--- src/rtl/store_buffer.sv ---
// Store buffer: a DEPTH-entry circular FIFO of pending stores draining to a shared memory port.
// Define STORE_FORWARD_EN for store-to-load forwarding; otherwise loads stall behind buffered stores.

module store_buffer_entry (
  input  logic        i_vld,
  input  logic [11:0] i_idx,
  input  logic [11:0] i_ld_idx,
  output logic        o_match
);
  assign o_match = i_vld && (i_idx == i_ld_idx);
endmodule

module store_buffer #(
  parameter int DEPTH = 4  // 2, 4 or 8
) (
  input  logic        clock,
  input  logic        reset,
  input  logic        st_valid,
  input  logic [23:0] st_addr,
  input  logic [23:0] st_data,
  output logic        st_ready,
  input  logic        ld_valid,
  input  logic [23:0] ld_addr,
  output logic        ld_hit,
  output logic [23:0] ld_data,
  output logic        ld_conflict,
  output logic        memWrite,
  output logic        memRead,
  output logic [23:0] address,
  output logic [23:0] write_data,
  output logic        empty,
  output logic [3:0]  count
);
  localparam int              AW      = $clog2(DEPTH);
  localparam logic [3:0]      DEPTH_C = 4'(DEPTH);
  localparam logic [AW-1:0]   PTR_ONE = 1;

  typedef struct packed {
    logic [23:0] addr;
    logic [23:0] data;
  } sb_entry_t;

  sb_entry_t [DEPTH-1:0] r_ent;
  logic [AW-1:0]         r_head;
  logic [AW-1:0]         r_tail;
  logic [3:0]            r_count;

  logic w_push;
  logic w_pop;
  logic w_ld;
  logic w_ld_port;
  logic w_conflict;

  // Loads are masked during reset so every load-side output reads zero.
  assign w_ld     = ld_valid && !reset;
  assign st_ready = (r_count < DEPTH_C);
  assign empty    = (r_count == 4'd0);
  assign count    = r_count;
  assign w_push   = st_valid && st_ready;
  assign w_pop    = memWrite;

`ifdef STORE_FORWARD_EN
  logic [DEPTH-1:0] r_vld;
  logic [DEPTH-1:0] w_match;
  logic [AW-1:0]    w_idx;
  logic             w_hit;
  logic [23:0]      w_fwd;

  assign w_conflict = 1'b0;
  assign w_ld_port  = w_ld;

  for (genvar g = 0; g < DEPTH; g++) begin : g_ent
    store_buffer_entry u_ent (
      .i_vld    (r_vld[g]),
      .i_idx    (r_ent[g].addr[11:0]),
      .i_ld_idx (ld_addr[11:0]),
      .o_match  (w_match[g])
    );
  end

  // Walk oldest to youngest from head; the last match seen is the youngest.
  always_comb begin
    w_hit = 1'b0;
    w_fwd = '0;
    w_idx = '0;
    for (int k = 0; k < DEPTH; k++) begin
      w_idx = r_head + AW'(k);
      if (w_match[w_idx]) begin
        w_hit = 1'b1;
        w_fwd = r_ent[w_idx].data;
      end
    end
  end

  assign ld_hit      = w_ld && w_hit;
  assign ld_data     = ld_hit ? w_fwd : 24'd0;
  assign ld_conflict = 1'b0;

  always_ff @(posedge clock or posedge reset) begin
    if (reset) begin
      r_vld <= '0;
    end else begin
      if (w_pop)  r_vld[r_head] <= 1'b0;
      if (w_push) r_vld[r_tail] <= 1'b1;
    end
  end
`else
  // Without forwarding the load yields the port until the buffer is empty.
  assign w_conflict  = w_ld && (r_count != 4'd0);
  assign w_ld_port   = w_ld && !w_conflict;
  assign ld_hit      = 1'b0;
  assign ld_data     = 24'd0;
  assign ld_conflict = w_conflict;
`endif

  always_comb begin
    memRead    = 1'b0;
    memWrite   = 1'b0;
    address    = 24'd0;
    write_data = 24'd0;
    if (w_ld_port) begin
      memRead = 1'b1;
      address = ld_addr;
    end else if (r_count != 4'd0) begin
      memWrite   = 1'b1;
      address    = r_ent[r_head].addr;
      write_data = r_ent[r_head].data;
    end
  end

  always_ff @(posedge clock or posedge reset) begin
    if (reset) begin
      r_ent   <= '0;
      r_head  <= '0;
      r_tail  <= '0;
      r_count <= '0;
    end else begin
      if (w_push) begin
        r_ent[r_tail] <= '{addr: st_addr, data: st_data};
        r_tail        <= r_tail + PTR_ONE;
      end
      if (w_pop) r_head <= r_head + PTR_ONE;
      case ({w_push, w_pop})
        2'b10:   r_count <= r_count + 4'd1;
        2'b01:   r_count <= r_count - 4'd1;
        default: r_count <= r_count;
      endcase
    end
  end
endmodule

--- config.mk ---
export PLATFORM = ihp-sg13g2
export DESIGN_NAME = store_buffer
export DESIGN_NICKNAME = d
export VERILOG_FILES = /design/src/rtl/store_buffer.sv
export SDC_FILE = /design/constraint.sdc
export NUM_CORES = 1
export LEC_CHECK = 0
export BUFFER_PORTS_ARGS = -buffer_cell sg13g2_buf_2
export CAP_MARGIN = 15
export CORE_ASPECT_RATIO = 0.7
export CORE_MARGIN = 20
export CORE_UTILIZATION = 45
export CTS_CLUSTER_DIAMETER = 40
export CTS_CLUSTER_SIZE = 7
export DETAILED_ROUTE_END_ITERATION = 8
export GPL_TIMING_DRIVEN = 0
export HOLD_SLACK_MARGIN = 0.02
export PLACE_DENSITY = 0.67
export SKIP_LAST_GASP = 1
export SLEW_MARGIN = 20
export SYNTH_ARGS = -nofsm -noshare
export SYNTH_HDL_FRONTEND = slang
export SYNTH_SLANG_ARGS = --single-unit
--- constraint.sdc ---
create_clock -name clock -period 5.9 [get_ports clock]
set_clock_uncertainty 0.2 [all_clocks]
set_input_delay 1.18 -clock clock [delete_from_list [all_inputs] [get_ports clock]]
set_output_delay 1.18 -clock clock [all_outputs]
set_load 0.01 [all_outputs]
---- Word level (Yosys, flattened, before mapping) ----
Index checks and enable logic that the tools add are counted.
storage, ports and cells
  logic and storage cells ................. 44
  bits in registers ....................... 200
  input bits .............................. 76
  output and inout port bits .............. 82
cells by class
  add/sub/neg operators ................... 4
  equal/unequal tests ..................... 2
  reduce and logical (&&, ||, !) cells .... 10
  magnitude comparators ................... 4
  multiplexer cells ....................... 13
operator list
  kind                                                               number
  bitwise mux 192 bit                                                1
  binary-select mux 48 bit (select 2 bit)                            1
  demux 48 bit (select 2 bit)                                        1
  2-to-1 mux 24 bit                                                  4
  2-to-1 mux 48 bit                                                  2
  one-hot mux 4 bit (2 select lines)                                 1
  < comparator 2 x 3 -> 1 bit, second input constant                 2
  logical AND 1 bit                                                  5
  adder 2 x 1 -> 2 bit, second input constant                        2
  adder 4 x 1 -> 4 bit, second input constant                        1
  zero test 4 bit                                                    1
  < comparator 4 x 3 -> 1 bit, second input constant                 1
  nonzero test 4 bit                                                 1
  subtractor 4 x 1 -> 4 bit, second input constant                   1
  2-to-1 mux 1 bit                                                   3
  == test 2 x 1 -> 1 bit, second input constant                      1
  == test 2 bit, second input constant                               1
  greater-or-equal comparator 2 x 1 -> 1 bit, second input constant  1
  zero test 1 bit                                                    2
  nonzero test 2 bit                                                 1

---- Logic depth before layout (Yosys ltp) ----
Gate-level depths: netlist of run 1.
  word-level depth ........................ 8
  depth in mapped cells ................... 10
  gate-level depth less buffers ........... 6

---- Worst setup path after synthesis of run 1 ----
Ideal clock, no wire load.
  path kind ............................... input -> output
  from .................................... input reset
  to ...................................... output address[10]
  slack ................................... 2,864 ps
  data arrival time ....................... 1,656 ps
  buffers on the path ..................... 2
  stages .................................. 5
  cells stage by stage .................... nand2b_1 > or2_1 > buf_4 > buf_8 > o21ai_1
between the ends
  word-level cells in the longest chain between the ends .. 6
RTL lines
  element                               RTL line  source
  from (decl)                           17        input logic reset,
  zero test 1 bit (no source line) (*)  -
  logical AND 1 bit (*)                 55        assign w_ld = ld_valid && !reset;
  logical AND 1 bit                     109       assign w_conflict = w_ld && (r_count != 4'd0);
  zero test 1 bit                       110       assign w_ld_port = w_ld && !w_conflict;
  logical AND 1 bit (*)                 110
  2-to-1 mux 24 bit (*)                 121       if (w_ld_port) begin
  to (decl)                             29        output logic [23:0] address,
Every way passes the cells marked *; elsewhere a longest branch is shown, timed or not.

---- Final worst setup path of run 1 ----
  from .................................... input reset
  to ...................................... output address[6]
The elaborated chain is that of the path after synthesis.

==> results of run 1 <==
-- power by group through the flow --
stage / registers [mW] / logic [mW] / clock network (mW)
2_1_floorplan: 2.93 / 1.25 / 0
3_3_place_gp: 2.99 / 1.57 / 0
3_5_place_dp: 3.01 / 1.66 / 0
4_1_cts: 2.99 / 1.67 / 1.22
5_1_grt: 3.04 / 1.78 / 1.28
6_report: 2.99 / 1.65 / 1.22
-- worst reg2reg max path, stage by stage (launching register included) --
cell and delay (ns):
dfrbpq_1 0.21, or2_1 0.10, buf_4 0.11, inv_8 0.04, nand4_1 0.05, buf_1 0.13, buf_8 0.10, buf_1 0.27
buf_8 0.16, buf_1 0.28, mux2_1 0.24
-- logic make-up after synthesis --
logic type | share of synthesized area, %
xor gates and xnor gates | 0.340
DFF | 57.4
and+or+nand+nor | 3.32
buffers and inverters | 6.11
other | 0.0425
muxes | 31.1
AOI/OAI and AO/OA | 1.61
-- registers in the layout (all words and copies together) (netlist names) --
| name | flops |
|---|---|
| count | 4 |
| r_ent | 192 |
| r_tail | 2 |
| r_head | 2 |
-- metal layers --
layer   vias to the layer above  part of all wire (%)
Metal2                     2765                    55
Metal1                     3038                     -
Metal3                       31                    45
Metal4                        0                  0.37
Metal5                        -                     0
-- cell type report --
class / count / area, um^2
inverter: 32 / 200
clock inverter: 8 / 43.5
timing repair buffer: 204 / 1720
buffer: 74 / 842
clock buffer: 49 / 1500
sequential: 200 / 9800
multi-input combinational: 340 / 6210
tie: 25 / 181
fill: 1825 / 16400
-- cell usage in the layout, fill, tap and decap left out, drive strengths merged --
cell      n
nand2    28
nor4      1
inv      40
a21oi     1
dfrbpq  200
nand4     3
mux4     48
o21ai    28
nor2b     1
or2       2
nor2      2
xnor2     3
nor3      2
tielo    25
nand3b    1
and2     25
a22oi     1
nand2b    1
mux2    192
xor2      1
buf     327
-- how the worst max path moves through the flow --
stage / start / endpoint / depth (start not counted)
2_1_floorplan: reset / count[0] / 1
3_3_place_gp: reset / r_ent[154] / 2
3_5_place_dp: reset / address[6] / 8
4_1_cts: r_head[1] / address[20] / 9
5_1_grt: r_head[1] / address[20] / 9
6_report: reset / address[6] / 8
-- metrics by stage --
step	power (mW)	instance area (um^2)	hold slack [ns]
2_1_floorplan	4.18	17200	0.0986
3_3_place_gp	4.57	18400	0.0923
3_5_place_dp	4.67	18900	0.0936
4_1_cts	5.89	20500	0.103
5_1_grt	6.09	20500	0.116
6_report	5.86	20500	0.103
==> reports/metrics.yaml, run 1 <==
yosys:
  syn_inst: 647
  synth_common_cells: "dfrbpq_1 (200), mux2_1 (192), mux4_1 (48)"
  syn_area_mm2: 0.0171
  synth_top_area_cell: "dfrbpq_1"
  yosys.area.top_type_share_pct: 57.4
  synth_area_per_cell_um2: 26.4
  synthFlopType: "dfrbpq_1"
  yosysUniqueCellTypes: 25
  synth.most_common_cell: "dfrbpq_1"
  ys_warn_count: 1
  synth_area_leaders: "dfrbpq_1 (57%), mux2_1 (20%), mux4_1 (11%), buf_8 (1.9%), buf_1 (1.7%)"
  ys_seq_elements: 200
  yosysSeqAreaShare_pct: 57.4
setup_path:
  cp_max_fo: 8
  cpMostUsedCell: "buf_2"
  critical-path-max-stage-delay_ns: 0.18
  regToRegStartpoint: "count[2]"
  r2r_slack_ns: 3.88
  crit_chain: "buf_2 -> nand2b_1 -> or2_1 -> buf_4 -> buf_8 -> buf_1 -> o21ai_1 -> buf_2"
  crit_buf_inv: 5
  cp_top_family: "buffers and inverters"
  crit_slowest_cell: "buf_1"
  cp_data_required_time_ns: 4.52
  timing.rr.end: "r_ent[141]"
  critPathKind: "input port to output port"
  critPathArrivalTime_ns: 2.09
  reg2regPathDepth: 10
  start_kind: "input port"
  end_kind: "output port"
finish:
  fin_util_pct: 55.6
  syn_to_final_growth_pct: 20.2
  final_nets: 1002
  drive_above_1_share_pct: 23.4
  diodes: 0
  stdcell_count: 932
die:
  tapCellCount: 0
  floorplan.io_pins: 158
  rows: 42
  fp.dieW_um: 273
  initial_utilization_pct: 46.2
  die_y_um: 203
  die-area_mm2: 0.0553
  fp.coreArea_mm2: 0.0369
place:
  dp_cells: 875
  gp_congestion: 0.521
  dp_hpwl_um: 28100
  numPortBuffers: 131
  place_ws_ns: 2.41
global_routing:
  use_metal2_pct: 20.1
  grt_pass1_vias: 6537
  grt_max_degree: 17
  grt.busiest_layer: "Metal2"
  gr-total-overflow: 0
  grt_antenna_before_repair: 0
  grt_use_total_pct: 8.35
  metal3_usage_pct: 13.8
  grt_pass1_wl_um: 52400
  metal4_usage_pct: 0
sta:
  tns_ns: 0
  maxSlewViolCount: 0
  hold_viol: 0
  max_freq_mhz: 288
  drv_fanout: 1
  maxSlewHeadroom_pct: 81.2
  final.period_utilization_pct: 58.8
  min_period_ns: 3.47
  worst_slack_ns: 2.43
  tightest_slew_ns: 0.472
  setup_viol: 0
  rsz0062_at_grt: "no"
cts:
  cts_sinks: 200
  cts_hold_buffers: 0
  cts_tree: "done"
  post-cts-setup-buffer-count: 0
  ctsHtreeMaxLevel: 5
  numCtsBuffers: 49
  cts_resized: 0
  clockRootBuffer: "buf_8"
  worstSkewPairLatency_ns: 0.37
  clockBufferDepth: 3
  clk_pin_slew_worst_paths_ns: 0.03
pwr:
  comb_power_share_pct: 28.2
  vdd_drop_max_v: 0.00460
  leakage_nw: 1200
  p_per_area_mw_per_mm2: 286
  intPower_mw: 4.61
  seq_power_share_pct: 51.0
  switching_share_pct: 21.4
  p_switching_mw: 1.25
  clkPwrFrac_pct: 20.8
drt:
  dr_total_vias: 5834
  antenna_left: 0
  vias_per_cell: 6.26
  post_drt_wl_per_cell_um: 37.9
  wl_um: 35300
  metal4_length_um: 130
  drtIter0Drc: 196
  wl_metal2_um: 19300
  wl_metal3_um: 15900
  drc: 0
  dr.pass1.iters: 4
min_path:
  holdPathEnd: "count[3]"
  hold_path_class: "flip-flop to flip-flop"
  whs_path_depth: 1
  hp-start: "count[3]"
run_status:
  violations: "max-fanout violations"
  status: "finished, violations left"
flow_run:
  max_cap_viol_count: 0
Note: power is estimated with default switching activity, not from simulation.
==> inputs of run 2 (changes only) <==
--- a/config.mk
+++ b/config.mk
@@ -5,6 +5,7 @@
 export SDC_FILE = /design/constraint.sdc
 export NUM_CORES = 1
 export LEC_CHECK = 0
+export ABC_AREA = 1
 export BUFFER_PORTS_ARGS = -buffer_cell sg13g2_buf_2
 export CAP_MARGIN = 15
 export CORE_ASPECT_RATIO = 0.7
==> constraint.sdc (replaced) <==
create_clock -name clock -period 3.3 [get_ports clock]
set_clock_uncertainty 0.2 [all_clocks]
set_input_delay 0.66 -clock clock [delete_from_list [all_inputs] [get_ports clock]]
set_output_delay 0.66 -clock clock [all_outputs]
set_load 0.01 [all_outputs]
==> run 2 against run 1 <==
Net effect: the run still ends with max-fanout violations unresolved; non-clock buffer count rose by 77; first-iteration DRC count rose by 59%; utilization rose by 0.49 points; die area grew 4.3%; clock-buffer cell count is the same; critical path depth increased by 2; sequential power rose by 72%; setup slack worse by 1.9 ns; sequential share of layout area decreased by 2.6 points; critical path type is now flip-flop to output port; highest routed layer is now Metal5.
==> reports/metrics.yaml, run 2 <==
yosys:
  synth_top_area_cell: "dfrbpq_1"
  yosysSeqAreaShare_pct: 54.6
  yosysUniqueCellTypes: 21
  synth_area_per_cell_um2: 15.4
  yosys.area.top_type_share_pct: 54.6
  syn_inst: 1168
  synth_common_cells: "o21ai_1 (290), dfrbpq_1 (200), nand2_1 (198)"
  synth_area_leaders: "dfrbpq_1 (55%), o21ai_1 (15%), nand2_1 (8.0%), a21oi_1 (4.9%), inv_1 (4.6%)"
  syn_area_mm2: 0.0179
  ys_warn_count: 1
  synthFlopType: "dfrbpq_1"
  synth.most_common_cell: "o21ai_1"
  ys_seq_elements: 200
setup_path:
  critical-path-max-stage-delay_ns: 0.23
  critPathKind: "flip-flop to output port"
  critPathArrivalTime_ns: 1.90
  cp_max_fo: 8
  crit_chain: "inv_1 -> nand3_1 -> buf_2 -> buf_2 -> buf_1 -> buf_2 -> buf_1 -> nand3_1 -> o21ai_1 -> buf_2"
  end_kind: "output port"
  cp_top_family: "buffers and inverters"
  cp_data_required_time_ns: 2.44
  cpMostUsedCell: "buf_2"
  crit_buf_inv: 7
  start_kind: "flip-flop"
  crit_slowest_cell: "dfrbpq_1"
finish:
  fin_util_pct: 56.1
  drive_above_1_share_pct: 16.9
  final_common_cell: "o21ai_1"
  final_nets: 1565
  final_cell_mix: "o21ai_1 (290), dfrbpq_1 (200), nand2_1 (198)"
  syn_to_final_growth_pct: 20.9
  stdcell_area_mm2: 0.0217
  largest_reg_flops: 192
  diodes: 0
  fillers: 2151
  regMostFlops: "r_ent"
  stdcell_count: 1495
sta:
  final.period_utilization_pct: 83.6
  rsz0062_at_grt: "no"
  setup_viol: 0
  maxSlewHeadroom_pct: 86.2
  hold_viol: 0
  tns_ns: 0
  max_freq_mhz: 362
  maxSlewViolCount: 0
  tightest_slew_ns: 0.346
  min_period_ns: 2.76
  drv_fanout: 1
run_status:
  violations: "max-fanout violations"
  status: "finished, violations left"
die:
  tapCellCount: 0
  rows: 43
  initial_utilization_pct: 46.4
  fp.dieW_um: 279
  die-area_mm2: 0.0577
  floorplan.io_pins: 158
  fp.coreArea_mm2: 0.0387
  die_y_um: 207
pwr:
  vdd_drop_max_v: 0.0266
  intPower_mw: 7.63
  leakage_nw: 1200
  switching_share_pct: 29.8
  comb_power_share_pct: 32.4
  clkPwrFrac_pct: 20.2
  seq_power_share_pct: 47.4
  p_switching_mw: 3.24
  finalPower_mw: 10.9
  p_per_area_mw_per_mm2: 501
global_routing:
  gr-total-overflow: 0
  grt_max_degree: 17
  grt_pass1_vias: 9263
  grt_pass1_wl_um: 65800
  grt_antenna_before_repair: 0
  grt_use_total_pct: 9.90
place:
  dp_hpwl_um: 33800
  gp_congestion: 0.522
  placed_area_mm2: 0.0201
  dp_cells: 1438
  numPortBuffers: 132
cts:
  worstSkewPairLatency_ns: 0.37
  cts_tree: "done"
  clockBufferDepth: 3
  cts_resized: 0
  ctsHtreeMaxLevel: 5
  cts_sinks: 200
  post-cts-setup-buffer-count: 0
  clk_pin_slew_worst_paths_ns: 0.03
  cts_hold_buffers: 0
  numCtsBuffers: 49
  clockRootBuffer: "buf_8"
drt:
  vias_per_cell: 5.78
  dr.pass1.iters: 5
  wl_um: 43600
  drc: 0
  dr_total_vias: 8641
  post_drt_wl_per_cell_um: 29.2
  drtIter0Drc: 311
  antenna_left: 0
min_path:
  hold_path_class: "flip-flop to flip-flop"
flow_run:
  max_cap_viol_count: 0
## run 2: cell type report
type / instances / area, um^2 / share of cell area (%)
Tie cell: 25 / 181 / 0.836
Clock buffer: 49 / 1500 / 6.93
Timing Repair Buffer: 246 / 2020 / 9.33
Buffer: 109 / 1230 / 5.68
Clock inverter: 8 / 43.5 / 0.201
Multi-Input combinational cell: 702 / 6050 / 27.9
Sequential cell: 200 / 9800 / 45.2
Inverter: 156 / 862 / 3.97
## run 2: routing by layer
metal | vias up | routed length, um | global-route usage (%)
Metal1 | 4544 | - | -
Metal2 | 3915 | 21300 | 22.4
Metal3 | 180 | 21100 | 17.6
Metal4 | 2 | 1220 | 0.152
Metal5 | - | 30 | 0
## run 2: worst register-to-register path: stages, from the launching register on
cell and delay (ns):
dfrbpq_1 0.22, nor2_2 0.10, nand2_2 0.11, inv_4 0.06
nand3_1 0.08, buf_4 0.11, buf_8 0.08, buf_1 0.24
buf_8 0.15, buf_1 0.19, o21ai_1 0.13
## run 2: cells by family (layout without fill, tap and decap cells)
| group | after synthesis | count (layout) | synth area share, % |
|---|---|---|---|
| XOR/XNOR | 5 | 5 | 0.404 |
| AO/OA/AOI/OAI | 387 | 387 | 19.6 |
| buffers and inverters | 265 | 568 | 11.7 |
| AND/OR/NAND/NOR | 310 | 310 | 13.7 |
| other | 1 | 25 | 0.0404 |
| flip-flops | 200 | 200 | 54.6 |
## run 2: stage by stage
step,hold WS (ns),setup WS [ns]
final,0.0859,0.541
after global routing,0.0983,0.362
after CTS,0.0883,0.514
after detailed placement,0.0790,0.881
after global placement,0.0752,-0.314
after floorplan,0.0652,0.511
## run 2: final timing paths
| check | from | endpoint | slack, ns | cells past startpoint |
|---|---|---|---|---|
| worst min register to register | r_ent[68] | r_ent[68] | 0.09 | 2 |
| worst max-delay path | count[1] | address[22] | 0.54 | 10 |
| max in group asynchronous | reset | r_ent[180] | 1.51 | 7 |
| min in group asynchronous | reset | r_ent[97] | 0.71 | 4 |
| worst max register to register | count[2] | r_ent[58] | 1.49 | 10 |
| worst min-delay path | r_ent[68] | r_ent[68] | 0.09 | 2 |
## run 2: power by group through the flow
stage                     sequential [mW]  combinational (mW)  clock (mW)
after floorplan                      5.09                2.14           0
after global placement               5.17                3.24           0
after detailed placement             5.16                3.50           0
after CTS                            5.14                3.53        2.21
after global routing                 5.22                3.92        2.32
final                                5.15                3.52        2.20
